$ cat src/rtl/mem_arbiter_pkg.sv
// Shared definitions for the unified-memory arbiter: FSM encoding,
// reader grant ids and AXI-lite style response codes.
package mem_arbiter_pkg;

    // FSM state encoding
    localparam logic [2:0] STATE_IDLE   = 3'd0;
    localparam logic [2:0] STATE_IFU_RD = 3'd1;
    localparam logic [2:0] STATE_LSU_RD = 3'd2;
    localparam logic [2:0] STATE_LSU_WR = 3'd3;
    localparam logic [2:0] STATE_LSU_B  = 3'd4;

    typedef enum logic [2:0] {
        ST_IDLE   = STATE_IDLE,
        ST_IFU_RD = STATE_IFU_RD,
        ST_LSU_RD = STATE_LSU_RD,
        ST_LSU_WR = STATE_LSU_WR,
        ST_LSU_B  = STATE_LSU_B
    } arb_state_t;

    // Reader ids, used for the round-robin last_rd flag
    localparam logic GRANT_IFU = 1'b0;
    localparam logic GRANT_LSU = 1'b1;

    // Response codes carried on rresp/bresp
    localparam logic [2:0] RESP_OKAY   = 3'b000;
    localparam logic [2:0] RESP_SLVERR = 3'b010;

endpackage

$ cat src/rtl/mem_arbiter.sv
// Arbiter sharing one AXI-lite style sram slave between the IFU (read only)
// and the LSU (read/write). One whole transaction at a time, never
// interleaved; a write request always wins in IDLE, reads alternate when
// both are pending.
module mem_arbiter
    import mem_arbiter_pkg::*;
#(
    parameter int DATA_LEN     = 32,
    parameter int DATA_BIT_NUM = DATA_LEN / 8
) (
    input  logic                    clk,
    input  logic                    rst_n,
    // IFU read master
    input  logic                    ifu_arvalid,
    output logic                    ifu_arready,
    input  logic [DATA_LEN-1:0]     ifu_raddr,
    output logic                    ifu_rvalid,
    input  logic                    ifu_rready,
    output logic [DATA_LEN-1:0]     ifu_rdata,
    output logic [2:0]              ifu_rresp,
    // LSU read channels
    input  logic                    lsu_arvalid,
    output logic                    lsu_arready,
    input  logic [DATA_LEN-1:0]     lsu_raddr,
    output logic                    lsu_rvalid,
    input  logic                    lsu_rready,
    output logic [DATA_LEN-1:0]     lsu_rdata,
    output logic [2:0]              lsu_rresp,
    // LSU write channels
    input  logic                    lsu_awvalid,
    output logic                    lsu_awready,
    input  logic [DATA_LEN-1:0]     lsu_waddr,
    input  logic                    lsu_wvalid,
    output logic                    lsu_wready,
    input  logic [DATA_LEN-1:0]     lsu_wdata,
    input  logic [DATA_BIT_NUM-1:0] lsu_wstrob,
    output logic                    lsu_bvalid,
    input  logic                    lsu_bready,
    output logic [2:0]              lsu_bresp,
    // sram slave side
    output logic                    s_arvalid,
    input  logic                    s_arready,
    output logic [DATA_LEN-1:0]     s_raddr,
    input  logic                    s_rvalid,
    output logic                    s_rready,
    input  logic [DATA_LEN-1:0]     s_rdata,
    input  logic [2:0]              s_rresp,
    output logic                    s_awvalid,
    input  logic                    s_awready,
    output logic [DATA_LEN-1:0]     s_waddr,
    output logic                    s_wvalid,
    input  logic                    s_wready,
    output logic [DATA_LEN-1:0]     s_wdata,
    output logic [DATA_BIT_NUM-1:0] s_wstrob,
    input  logic                    s_bvalid,
    output logic                    s_bready,
    input  logic [2:0]              s_bresp
);

    arb_state_t state, state_nxt;
    logic       last_rd, last_rd_nxt;
    logic       aw_done, aw_done_nxt;
    logic       w_done, w_done_nxt;

    // Channel handshakes as seen in LSU_WR, with completed channels masked
    logic aw_fire, w_fire;
    assign aw_fire = lsu_awvalid & ~aw_done & s_awready;
    assign w_fire  = lsu_wvalid  & ~w_done  & s_wready;

    // State, round-robin history and write-channel flags
    always_ff @(posedge clk or negedge rst_n) begin
        if (!rst_n) begin
            state   <= ST_IDLE;
            last_rd <= GRANT_IFU;
            aw_done <= 1'b0;
            w_done  <= 1'b0;
        end else begin
            state   <= state_nxt;
            last_rd <= last_rd_nxt;
            aw_done <= aw_done_nxt;
            w_done  <= w_done_nxt;
        end
    end

    // Next-state decision and the per-state channel mux
    always_comb begin
        state_nxt   = state;
        last_rd_nxt = last_rd;
        aw_done_nxt = aw_done;
        w_done_nxt  = w_done;

        ifu_arready = 1'b0;
        ifu_rvalid  = 1'b0;
        ifu_rdata   = '0;
        ifu_rresp   = RESP_OKAY;
        lsu_arready = 1'b0;
        lsu_rvalid  = 1'b0;
        lsu_rdata   = '0;
        lsu_rresp   = RESP_OKAY;
        lsu_awready = 1'b0;
        lsu_wready  = 1'b0;
        lsu_bvalid  = 1'b0;
        lsu_bresp   = RESP_OKAY;

        s_arvalid   = 1'b0;
        s_raddr     = '0;
        s_rready    = 1'b0;
        s_awvalid   = 1'b0;
        s_waddr     = '0;
        s_wvalid    = 1'b0;
        s_wdata     = '0;
        s_wstrob    = '0;
        s_bready    = 1'b0;

        case (state)
            ST_IDLE: begin
                // Either write channel showing up claims the slave first;
                // the other write channel is allowed to follow later.
                if (lsu_awvalid || lsu_wvalid) begin
                    state_nxt = ST_LSU_WR;
                end else if (ifu_arvalid && lsu_arvalid) begin
                    state_nxt = (last_rd == GRANT_IFU) ? ST_LSU_RD : ST_IFU_RD;
                end else if (ifu_arvalid) begin
                    state_nxt = ST_IFU_RD;
                end else if (lsu_arvalid) begin
                    state_nxt = ST_LSU_RD;
                end
            end

            ST_IFU_RD: begin
                s_arvalid   = ifu_arvalid;
                s_raddr     = ifu_raddr;
                ifu_arready = s_arready;
                ifu_rvalid  = s_rvalid;
                ifu_rdata   = s_rdata;
                ifu_rresp   = s_rresp;
                s_rready    = ifu_rready;
                if (s_rvalid && ifu_rready) begin
                    state_nxt   = ST_IDLE;
                    last_rd_nxt = GRANT_IFU;
                end
            end

            ST_LSU_RD: begin
                s_arvalid   = lsu_arvalid;
                s_raddr     = lsu_raddr;
                lsu_arready = s_arready;
                lsu_rvalid  = s_rvalid;
                lsu_rdata   = s_rdata;
                lsu_rresp   = s_rresp;
                s_rready    = lsu_rready;
                if (s_rvalid && lsu_rready) begin
                    state_nxt   = ST_IDLE;
                    last_rd_nxt = GRANT_LSU;
                end
            end

            ST_LSU_WR: begin
                // AW and W run independently; once a channel has
                // handshaken its valid is hidden from the slave.
                s_awvalid   = lsu_awvalid & ~aw_done;
                s_waddr     = lsu_waddr;
                lsu_awready = s_awready & ~aw_done;
                s_wvalid    = lsu_wvalid & ~w_done;
                s_wdata     = lsu_wdata;
                s_wstrob    = lsu_wstrob;
                lsu_wready  = s_wready & ~w_done;
                if (aw_fire) aw_done_nxt = 1'b1;
                if (w_fire)  w_done_nxt  = 1'b1;
                if ((aw_done || aw_fire) && (w_done || w_fire)) begin
                    state_nxt = ST_LSU_B;
                end
            end

            ST_LSU_B: begin
                lsu_bvalid = s_bvalid;
                lsu_bresp  = s_bresp;
                s_bready   = lsu_bready;
                if (s_bvalid && lsu_bready) begin
                    state_nxt   = ST_IDLE;
                    aw_done_nxt = 1'b0;
                    w_done_nxt  = 1'b0;
                end
            end

            default: begin
                state_nxt   = ST_IDLE;
                aw_done_nxt = 1'b0;
                w_done_nxt  = 1'b0;
            end
        endcase
    end

endmodule

$ cat config.mk
export PLATFORM = asap7
export DESIGN_NAME = mem_arbiter
export DESIGN_NICKNAME = d
export VERILOG_FILES = /design/src/rtl/mem_arbiter_pkg.sv /design/src/rtl/mem_arbiter.sv
export SDC_FILE = /design/constraint.sdc
export NUM_CORES = 1
export LEC_CHECK = 0
export BUFFER_PORTS_ARGS = -buffer_cell BUFx2_ASAP7_75t_R
export CORE_AREA = 1 1 11.6 11.8
export CORNER = TC
export CTS_CLUSTER_DIAMETER = 5
export DETAILED_ROUTE_END_ITERATION = 10
export DIE_AREA = 0 0 12.6 12.8
export PLACE_DENSITY = 0.7
export SLEW_MARGIN = 20
export SYNTH_ARGS = -nofsm -noshare
export SYNTH_HDL_FRONTEND = slang
export SYNTH_SLANG_ARGS = --single-unit
$ cat constraint.sdc
# times in ps, capacitances in fF
create_clock -name clk -period 471 [get_ports clk]
set_input_delay 70.65 -clock clk [delete_from_list [all_inputs] [get_ports clk]]
set_output_delay 70.65 -clock clk [all_outputs]
set_load 0.5 [all_outputs]
-- Word-level counts from Yosys, hierarchy flattened
Cells that the tools add are included.
- register bits after elaboration: 6
- output and inout port bits: 185
- input bits: 184
- logic and storage cells: 78
- reduce and logical (&&, ||, !) cells: 15
- bitwise operators: 9
- eq/ne operators: 11
- mux-type cells: 39
- operators with widths (cell ; number):
    32-bit two-way mux ; 4
    32-bit case mux with 2 select lines ; 1
    3-bit two-way mux ; 11
    1-bit two-way mux ; 15
    3-bit case mux with 5 select lines ; 1
    2-bit inequality test, second input constant ; 6
    3-bit AND reduction ; 3
    1-bit AND ; 6
    3-bit by 2-bit == test with 1-bit output, second input constant ; 2
    1-bit case mux with 2 select lines ; 3
    1-bit case mux with 3 select lines ; 2
    1-bit logical AND ; 5
    5-bit inequality test, second input constant ; 1
    5-bit AND reduction ; 1
    4-bit two-way mux ; 1
    3-bit by 1-bit == test with 1-bit output, second input constant ; 1
    3-bit == test, second input constant ; 1
    3-bit zero test ; 1
    1-bit logical OR ; 3
    1-bit NOT ; 3
    3-bit OR reduction ; 1
    2-bit two-way mux ; 1
    2-bit nonzero test ; 1

-- Depth between registers and ports, before layout
Gate-level depths: netlist of run 1.
- word-level depth: 7
- depth in mapped cells: 6
- mapped depth without buffers: 5

-- Least setup slack after synthesis of run 1
No wires, ideal clock.
- path kind: register to output
- from: register state[0]
- to: output port ifu_rdata[10]
- data required time: 400.4 ps
- cell stages (with the launch flop): 5
- path buffers: 1
- data arrival time: 216.6 ps
- path slack: 183.7 ps
- cell sequence: DFFASRHQNx1 > INVx1 > AND3x1 > BUFx2 > AND2x2
- longest elaborated chain between the ends: 2
- ends and longest elaborated chain (element ; line ; source):
    start, declared ; mem_arbiter.sv:60 ; arb_state_t state, state_nxt;
    start signal, assigned ; mem_arbiter.sv:78 ; state <= state_nxt;
    3-bit by 1-bit == test with 1-bit output ; mem_arbiter.sv:115 ; case (state)
    32-bit two-way mux ; mem_arbiter.sv:115 ;
    end, declared ; mem_arbiter.sv:19 ; output logic [DATA_LEN-1:0] ifu_rdata,
Every way passes these cells.

-- Worst setup path after layout of run 1
- from: register state[1]
- to: output port s_raddr[28]
- longest elaborated chain between the ends: 2
- elaborated cells between the ends (all ways): 3
- ends and longest elaborated chain (element ; line ; source):
    3-bit by 2-bit == test with 1-bit output or 3-bit by 1-bit == test with 1-bit output (tied branches) ; mem_arbiter.sv:115 ;
    32-bit case mux with 2 select lines (*) ; mem_arbiter.sv:115 ;
    end, declared ; mem_arbiter.sv:43 ; output logic [DATA_LEN-1:0] s_raddr,
Mark *: on every way between the ends. The rest lies on a longest branch, timed or not.

==> metrics.txt, run 1 <==
status completed; worst r2r src state[2]; htree depth 1; I/O pin total 369; leak pwr 54.4 nW; FF/Latch Area 2.27 µm²; clock skew 1.57 ps; Worst-path clk slew 12 ps; min-delay worst type in -> async; final period utilization 87.0%; MaxCap Viol Count 0; drt total wl 1500 µm; Slew Viols, Final 0; switching portion of total power 42.6%; final cell count without fillers 691; delay-heaviest family, CP buffers and inverters; footprint of the multi-input gates 21.3 µm²; Fillers 624; worst path required time 400 ps; Peak Freq 2440 MHz; number of remaining DRC errors 0; CTS tree done; clock network power share 2.2%; TritonRoute pass-1 iters 4; final core utilization 48.5%; initial core utilization 23.6%; leading area contributor after synthesis AND2x2; PD cells 9760 mW/mm²; post_cts resized 0; Routed Antenna Nets 0; total track usage 10.4%; input/output buffers 368; setup_tns 0 ps; CP Data Arrival Time 339 ps; share of post-route cells with drive strength above 1 75.4%; Buf/Inv on CP 3; Psw 0.223 mW; Flop pwr share 7.5%; post-DR wirelength/cell 2.16 µm; internal cell power 0.302 mW; critical path startpoint category register; Peak VDD IR 0.00374 V; # hold bufs at CTS 0; grt M4 use 7.87%; CP peak stage delay 90 ps; gr ovfl total 0; post-synthesis sequential area ratio 8.71%; M3 usage 18.3%; Vias 4,248; dpl hpwl 1330 µm; nets@finish 799; Logic pwr share 90.3%; endpoint class of the critical path output port; Crit-path slowest cell DFFASRHQNx1; Setup-failing EPs final 0; RSZ-0062 raised after global routing no; Post-Syn Instances 263; slack of the critical path 61.1 ps; GR Util M2 18.0%; postcts setup bufs 0; final hold viol count 0; chip height 12.8 µm; total clock sinks 6; Inst Count DP 688; Tightest Pin Transition 229 ps; Synth Register Bits 6; Site Rows 39; Die W 12.6 µm; Syn Area/Cell 0.0993 µm²; Skew-Pair Late Insertion Delay 35 ps; drt first-iter violations 106; P&R area growth vs syn 106%; ANT cells 0; cts bufs inserted 3; pin count of the biggest net entering global routing 74; Period minus WS final 410 ps; RD Place Congestion 0.637; DP Worst Slack 110 ps; clk buf depth 2; root buffer cell BUFx2; total die area 161 µm²; Core ar. 111 µm²; synth top area cells AND2x2, AND3x1, AO22x1, DFFASRHQNx1, BUFx2; DR vias/cell 6.15; synth warn 1; gr busiest metal M3; crit path cell chain INVx1 > AND3x1 > BUFx3 > AO22x1 > BUFx2; relative slew slack 28.3%; WHS 29.6 ps; Netlist cell types 20; first-pass GRT wire length 2170 µm; vias in the first global route 4,220; CP Class reg -> out; CP startpoint state[1]; post-synth top area share 26.8%; critical path fanouts, max 71; Netlist Area Pre-Place 26.1 µm²
==> power groups by stage <==
stage          sequential, mW  combinational [mW]  clock [mW]
3_3_place_gp           0.0391               0.473           0
4_1_cts                0.0393               0.476      0.0115
2_1_floorplan          0.0350               0.290           0
6_report               0.0395               0.474      0.0113
3_5_place_dp           0.0395               0.476           0
5_1_grt                0.0404               0.500      0.0124
==> flip-flops by register name (all words and copies together), names as in the netlist <==
| signal | count |
|---|---|
| aw_done | 1 |
| state | 3 |
| w_done | 1 |
| last_rd | 1 |
==> through the flow <==
stage	total power, mW	cell area [µm²]
floorplan	0.325	26.3
finish	0.525	53.8
detailed placement	0.515	53.6
CTS	0.527	53.8
global placement	0.512	53.6
global route	0.553	53.8
==> placed cells by master (no fill, tap or decap) <==
cell / instances
NOR2x2: 1
AOI211x1: 3
NOR2x1: 4
AND3x1: 76
AO21x1: 3
BUFx2: 371
BUFx3: 3
OR4x1: 1
OR2x2: 1
OAI22x1: 1
NAND2x1: 4
OR3x1: 2
TIEHIx1: 6
AND5x1: 1
DFFASRHQNx1: 6
AND2x2: 80
INVx1: 6
OA21x2: 5
AND4x1: 4
AO22x1: 34
BUFx6f: 1
==> cell families (layout without fill, tap and decap cells) <==
kind of cell	Yosys count	count (layout)	synth area share (%)
buffers and inverters	36	381	9.65
AND/OR/NAND/NOR	174	174	58.9
AO/OA/AOI/OAI	46	46	22.6
flip-flops	6	6	8.71
other	1	6	0.167
==> cell type report <==
| type | instances | area share (%) |
|---|---|---|
| Clock buffer | 3 | 0.406 |
| Multi-Input combinational cell | 220 | 39.6 |
| Sequential cell | 6 | 4.23 |
| Tap cell | 78 | 4.23 |
| Timing Repair Buffer | 372 | 50.6 |
| Inverter | 6 | 0.488 |
| Tie cell | 6 | 0.488 |
==> per-layer routing <==
layer	wire length (µm)	share of wire, %
M7	0	0
M6	0	0
M2	434	29
M3	583	39
M5	208	14
M4	268	18
==> path summary, 6_finish.rpt <==
check,depth (start not counted),to,slack (ps)
setup reg to reg,6,state[1],152
hold reg to reg,1,last_rd,59
setup / recovery,5,s_raddr[28],61
min in group clk,1,last_rd,59
max in group asynchronous,1,state[1],427
hold / removal,1,aw_done,30
==> cells in the mapped netlist <==
library cell and count:
NOR2x1 4, AND2x2 80, OR4x1 1, AOI211x1 3
TIEHIx1 1, BUFx2 29, AO21x1 3, AO22x1 34
AND4x1 4, OA21x2 5, INVx1 6, AND5x1 1
OR2x2 1, NOR2x2 1, BUFx6f 1, OR3x1 2
DFFASRHQNx1 6, AND3x1 76, NAND2x1 4, OAI22x1 1
Power figures use the tool's default switching activity.
==> run 2: changes to the inputs <==
- CTS_CLUSTER_DIAMETER: 5 -> 8
- PLACE_DENSITY: 0.7 -> 0.73
- clock period: 471 -> 370 ps (I/O delays scaled with it)
==> metrics.txt, run 2 (synthesis gave the netlist of run 1 again) <==
status completed; htree depth 1; initial core utilization 23.6%; number of remaining DRC errors 0; Die W 12.6 µm; final hold viol count 0; I/O pin total 369; Total Power 0.678 mW; RD Place Congestion 0.639; dpl cell area 53.9 µm²; Routed Antenna Nets 0; Tightest Pin Transition 161 ps; Reg with most FFs state; critical path fanouts, max 71; clock skew 1.93 ps; Crit-path slowest cell DFFASRHQNx1; drt total wl 1450 µm; root buffer cell BUFx2; min-delay worst type in -> async; Logic pwr share 91.2%; clock network power share 2.2%; chip height 12.8 µm; Psw 0.287 mW; max reg flops 3; dpl hpwl 1280 µm; Site Rows 39; first-pass GRT wire length 2130 µm; Setup-failing EPs final 0; CP Data Arrival Time 287 ps; input/output buffers 368; final cell count without fillers 695; delay-heaviest family, CP buffers and inverters; FF/Latch Area 2.27 µm²; DP Worst Slack 61.5 ps; final core utilization 49.0%; leak pwr 55.2 nW; setup_tns 0 ps; total track usage 10.0%; CP peak stage delay 72 ps; P&R area growth vs syn 108%; nets@finish 803; gr ovfl total 0; Fillers 585; drt first-iter violations 65; TritonRoute pass-1 iters 4; CTS tree done; WHS 14.0 ps; # hold bufs at CTS 0; critical path startpoint category register; total clock sinks 6; Inst Count DP 690; footprint of the multi-input gates 21.3 µm²; relative slew slack 49.8%; vias in the first global route 4,276; share of post-route cells with drive strength above 1 75.5%; Period minus WS final 343 ps; MaxCap Viol Count 0; ANT cells 0; Buf/Inv on CP 3; post_cts resized 0; commonest non-fill, non-tap cell in the layout BUFx2; clk buf depth 2; Post-Layout Inst Area 54.3 µm²; DR vias/cell 6.18; Skew-Pair Late Insertion Delay 36 ps; Peak VDD IR 0.00490 V; Flop pwr share 6.6%; internal cell power 0.392 mW; final period utilization 92.6%; commonest cells after routing, fill and taps aside BUFx2, AND2x2, AND3x1; switching portion of total power 42.3%; Worst-path clk slew 13 ps; endpoint class of the critical path output port; cts bufs inserted 3; total die area 161 µm²; post-DR wirelength/cell 2.08 µm; worst path required time 315 ps; slack of the critical path 27.4 ps; pin count of the biggest net entering global routing 73; Vias 4,297; PD cells 12,500 mW/mm²; Peak Freq 2920 MHz; Core ar. 111 µm²; RSZ-0062 raised after global routing no; crit path cell chain INVx1 > AND3x1 > BUFx6f > AND2x2 > BUFx2; Slew Viols, Final 0; CP Class reg -> out
run 2: cell count changes in the layout (fill, tap and decap cells not counted):
cell    previous run  this run
BUFx6f             1         3
BUFx3              3         5
run 2: final timing paths:
kind / start / to / slack [ps] / cells after the start
setup / recovery: state[0] / ifu_rvalid / 27 / 5
min in group clk: last_rd / last_rd / 59 / 1
hold / removal: rst_n / state[0] / 14 / 1
setup reg to reg: state[0] / state[1] / 70 / 7
hold reg to reg: last_rd / last_rd / 59 / 1
max in group asynchronous: rst_n / state[2] / 343 / 1
run 2: timing repair:
action / 4_1_cts / 5_1_grt
endpoints found under the hold margin: 0 / 0
setup buffers: 0 / 2
setup endpoints to repair: 0 / 19
run 2: power groups by stage:
stage / Combinational [mW] / Sequential, mW / Clock (mW)
5_1_grt: 0.652 / 0.0458 / 0.0163
3_5_place_dp: 0.614 / 0.0470 / 0
3_3_place_gp: 0.609 / 0.0463 / 0
4_1_cts: 0.615 / 0.0466 / 0.0153
6_report: 0.618 / 0.0449 / 0.0151
2_1_floorplan: 0.369 / 0.0446 / 0
run 2: area by class of cell:
cell class	count	share of cell area [%]
Timing Repair Buffer	376	51.0
Multi-Input combinational cell	220	39.2
Sequential cell	6	4.19
Tap cell	78	4.19
Inverter	6	0.483
Tie cell	6	0.483
Clock buffer	3	0.403
run 2: routing by layer:
metal  wire length (µm)  up-vias  track usage (%)  part of all wire (%)
M6                    0        0                0                     0
M5                  201        2             7.59                    14
M1                    -     1629                -                     -
M7                    0        -                0                     0
M3                  565      484             17.3                    39
M4                  267      182             7.19                    18
M2                  414     2000             18.2                    29
==> run 3: changes to the inputs <==
==> constraint.sdc (replaced) <==
# times in ps, capacitances in fF
create_clock -name clk -period 370 [get_ports clk]
set_input_delay 111 -clock clk [delete_from_list [all_inputs] [get_ports clk]]
set_output_delay 111 -clock clk [all_outputs]
set_load 0.5 [all_outputs]
==> metrics.txt, run 3 (synthesis gave the netlist of run 1 again) <==
vias in the first global route 4,279; initial core utilization 23.6%; post-DR wirelength/cell 2.12 µm; relative slew slack 75.7%; Slew Viols, Final 0; Die W 12.6 µm; final hold viol count 0; Routed Antenna Nets 0; Peak VDD IR 0.00762 V; drt first-iter violations 84; Skew-Pair Late Insertion Delay 36 ps; final period utilization 98.4%; M3 usage 17.2%; nets@finish 809; share of post-route cells with drive strength above 1 75.9%; setup_tns 0 ps; leak pwr 58.0 nW; Vias 4,362; worst path required time 259 ps; min-delay worst type reg -> reg; PD cells 13,000 mW/mm²; Setup-failing EPs final 0; first-pass GRT wire length 2180 µm; CP Class reg -> out; Total Power 0.723 mW; Period minus WS final 364 ps; GR Util M2 20.1%; Tightest Pin Transition 77.7 ps; Peak Freq 2750 MHz; input/output buffers 368; critical path startpoint category register; I/O pin total 369; clock skew 2.05 ps; final cell count without fillers 701; endpoint class of the critical path output port; chip height 12.8 µm; ANT cells 0; CTS tree done; gr ovfl total 0; total die area 161 µm²; Site Rows 39; grt M4 use 6.44%; critical path fanouts, max 31; commonest cells after routing, fill and taps aside BUFx2, AND2x2, AND3x1; gr busiest metal M2; cts bufs inserted 3; DR vias/cell 6.22; Reg with most FFs state; Core ar. 111 µm²; CP Data Arrival Time 253 ps; total clock sinks 6; TritonRoute pass-1 iters 4; commonest non-fill, non-tap cell in the layout BUFx2; Worst-path clk slew 13 ps; total track usage 10.3%; status completed; dpl hpwl 1310 µm; number of remaining DRC errors 0; Inst Count DP 693; drt total wl 1490 µm; P&R area growth vs syn 113%; WHS 57.8 ps; RD Place Congestion 0.620; clk buf depth 2; htree depth 1; MaxCap Viol Count 0; # hold bufs at CTS 0; max reg flops 3; pin count of the biggest net entering global routing 72; root buffer cell BUFx2; RSZ-0062 raised after global routing yes
-- run 3: per-stage QoR --
step | cell area [µm²] | utilization [%] | worst slack [ps]
global placement | 54.3 | 49.0 | 32.0
CTS | 54.9 | 49.5 | 0.252
finish | 55.7 | 50.2 | 5.93
detailed placement | 54.3 | 49.0 | 25.9
floorplan | 26.3 | - | 42.4
global route | 55.7 | 50.2 | -5.97
-- run 3: cell type report --
type	count	area [µm²]
tap	78	2.27
timing repair buffer	382	29.0
sequential	6	2.27
inverter	6	0.262
multi-input combinational	220	21.4
fill	584	55.2
clock buffer	3	0.219
tie	6	0.262
-- run 3: worst paths after layout --
path | start | to | slack, ps | cells after the start
worst min-delay path | last_rd | last_rd | 58 | 1
min in group asynchronous | rst_n | aw_done | 69 | 1
max in group asynchronous | rst_n | state[0] | 287 | 1
worst min register to register | last_rd | last_rd | 58 | 1
worst max register to register | state[0] | state[1] | 87 | 7
worst max-delay path | state[1] | s_raddr[25] | 6 | 5
-- run 3: report_power, final --
part           switching [mW]  internal (mW)  total [mW]  leakage [nW]
clock network         0.00703        0.00822      0.0153         0.205
logic                   0.279          0.384       0.664          56.8
registers              0.0103         0.0337      0.0440          1.04
-- run 3: timing repair --
item,CTS,global route
setup buffers,3,0
pin swaps,0,1
hold endpoints to repair,0,0
setup endpoints to repair,105,135
gates cloned,0,2
resized for setup,4,13
-- run 3: per-layer routing --
metal	part of all wire, %	wire length (µm)	vias to the layer above
M7	0	0	-
M6	0	0	0
M5	14	205	4
M1	-	-	1641
M2	31	461	2040
M4	17	250	187
M3	38	570	490
-- run 3: worst max-delay path: stages, from the launching register on --
cell and delay [ps]:
DFFASRHQNx1 64, INVx1 23, AND3x1 34, BUFx5 38, AO22x1 33, BUFx2 19
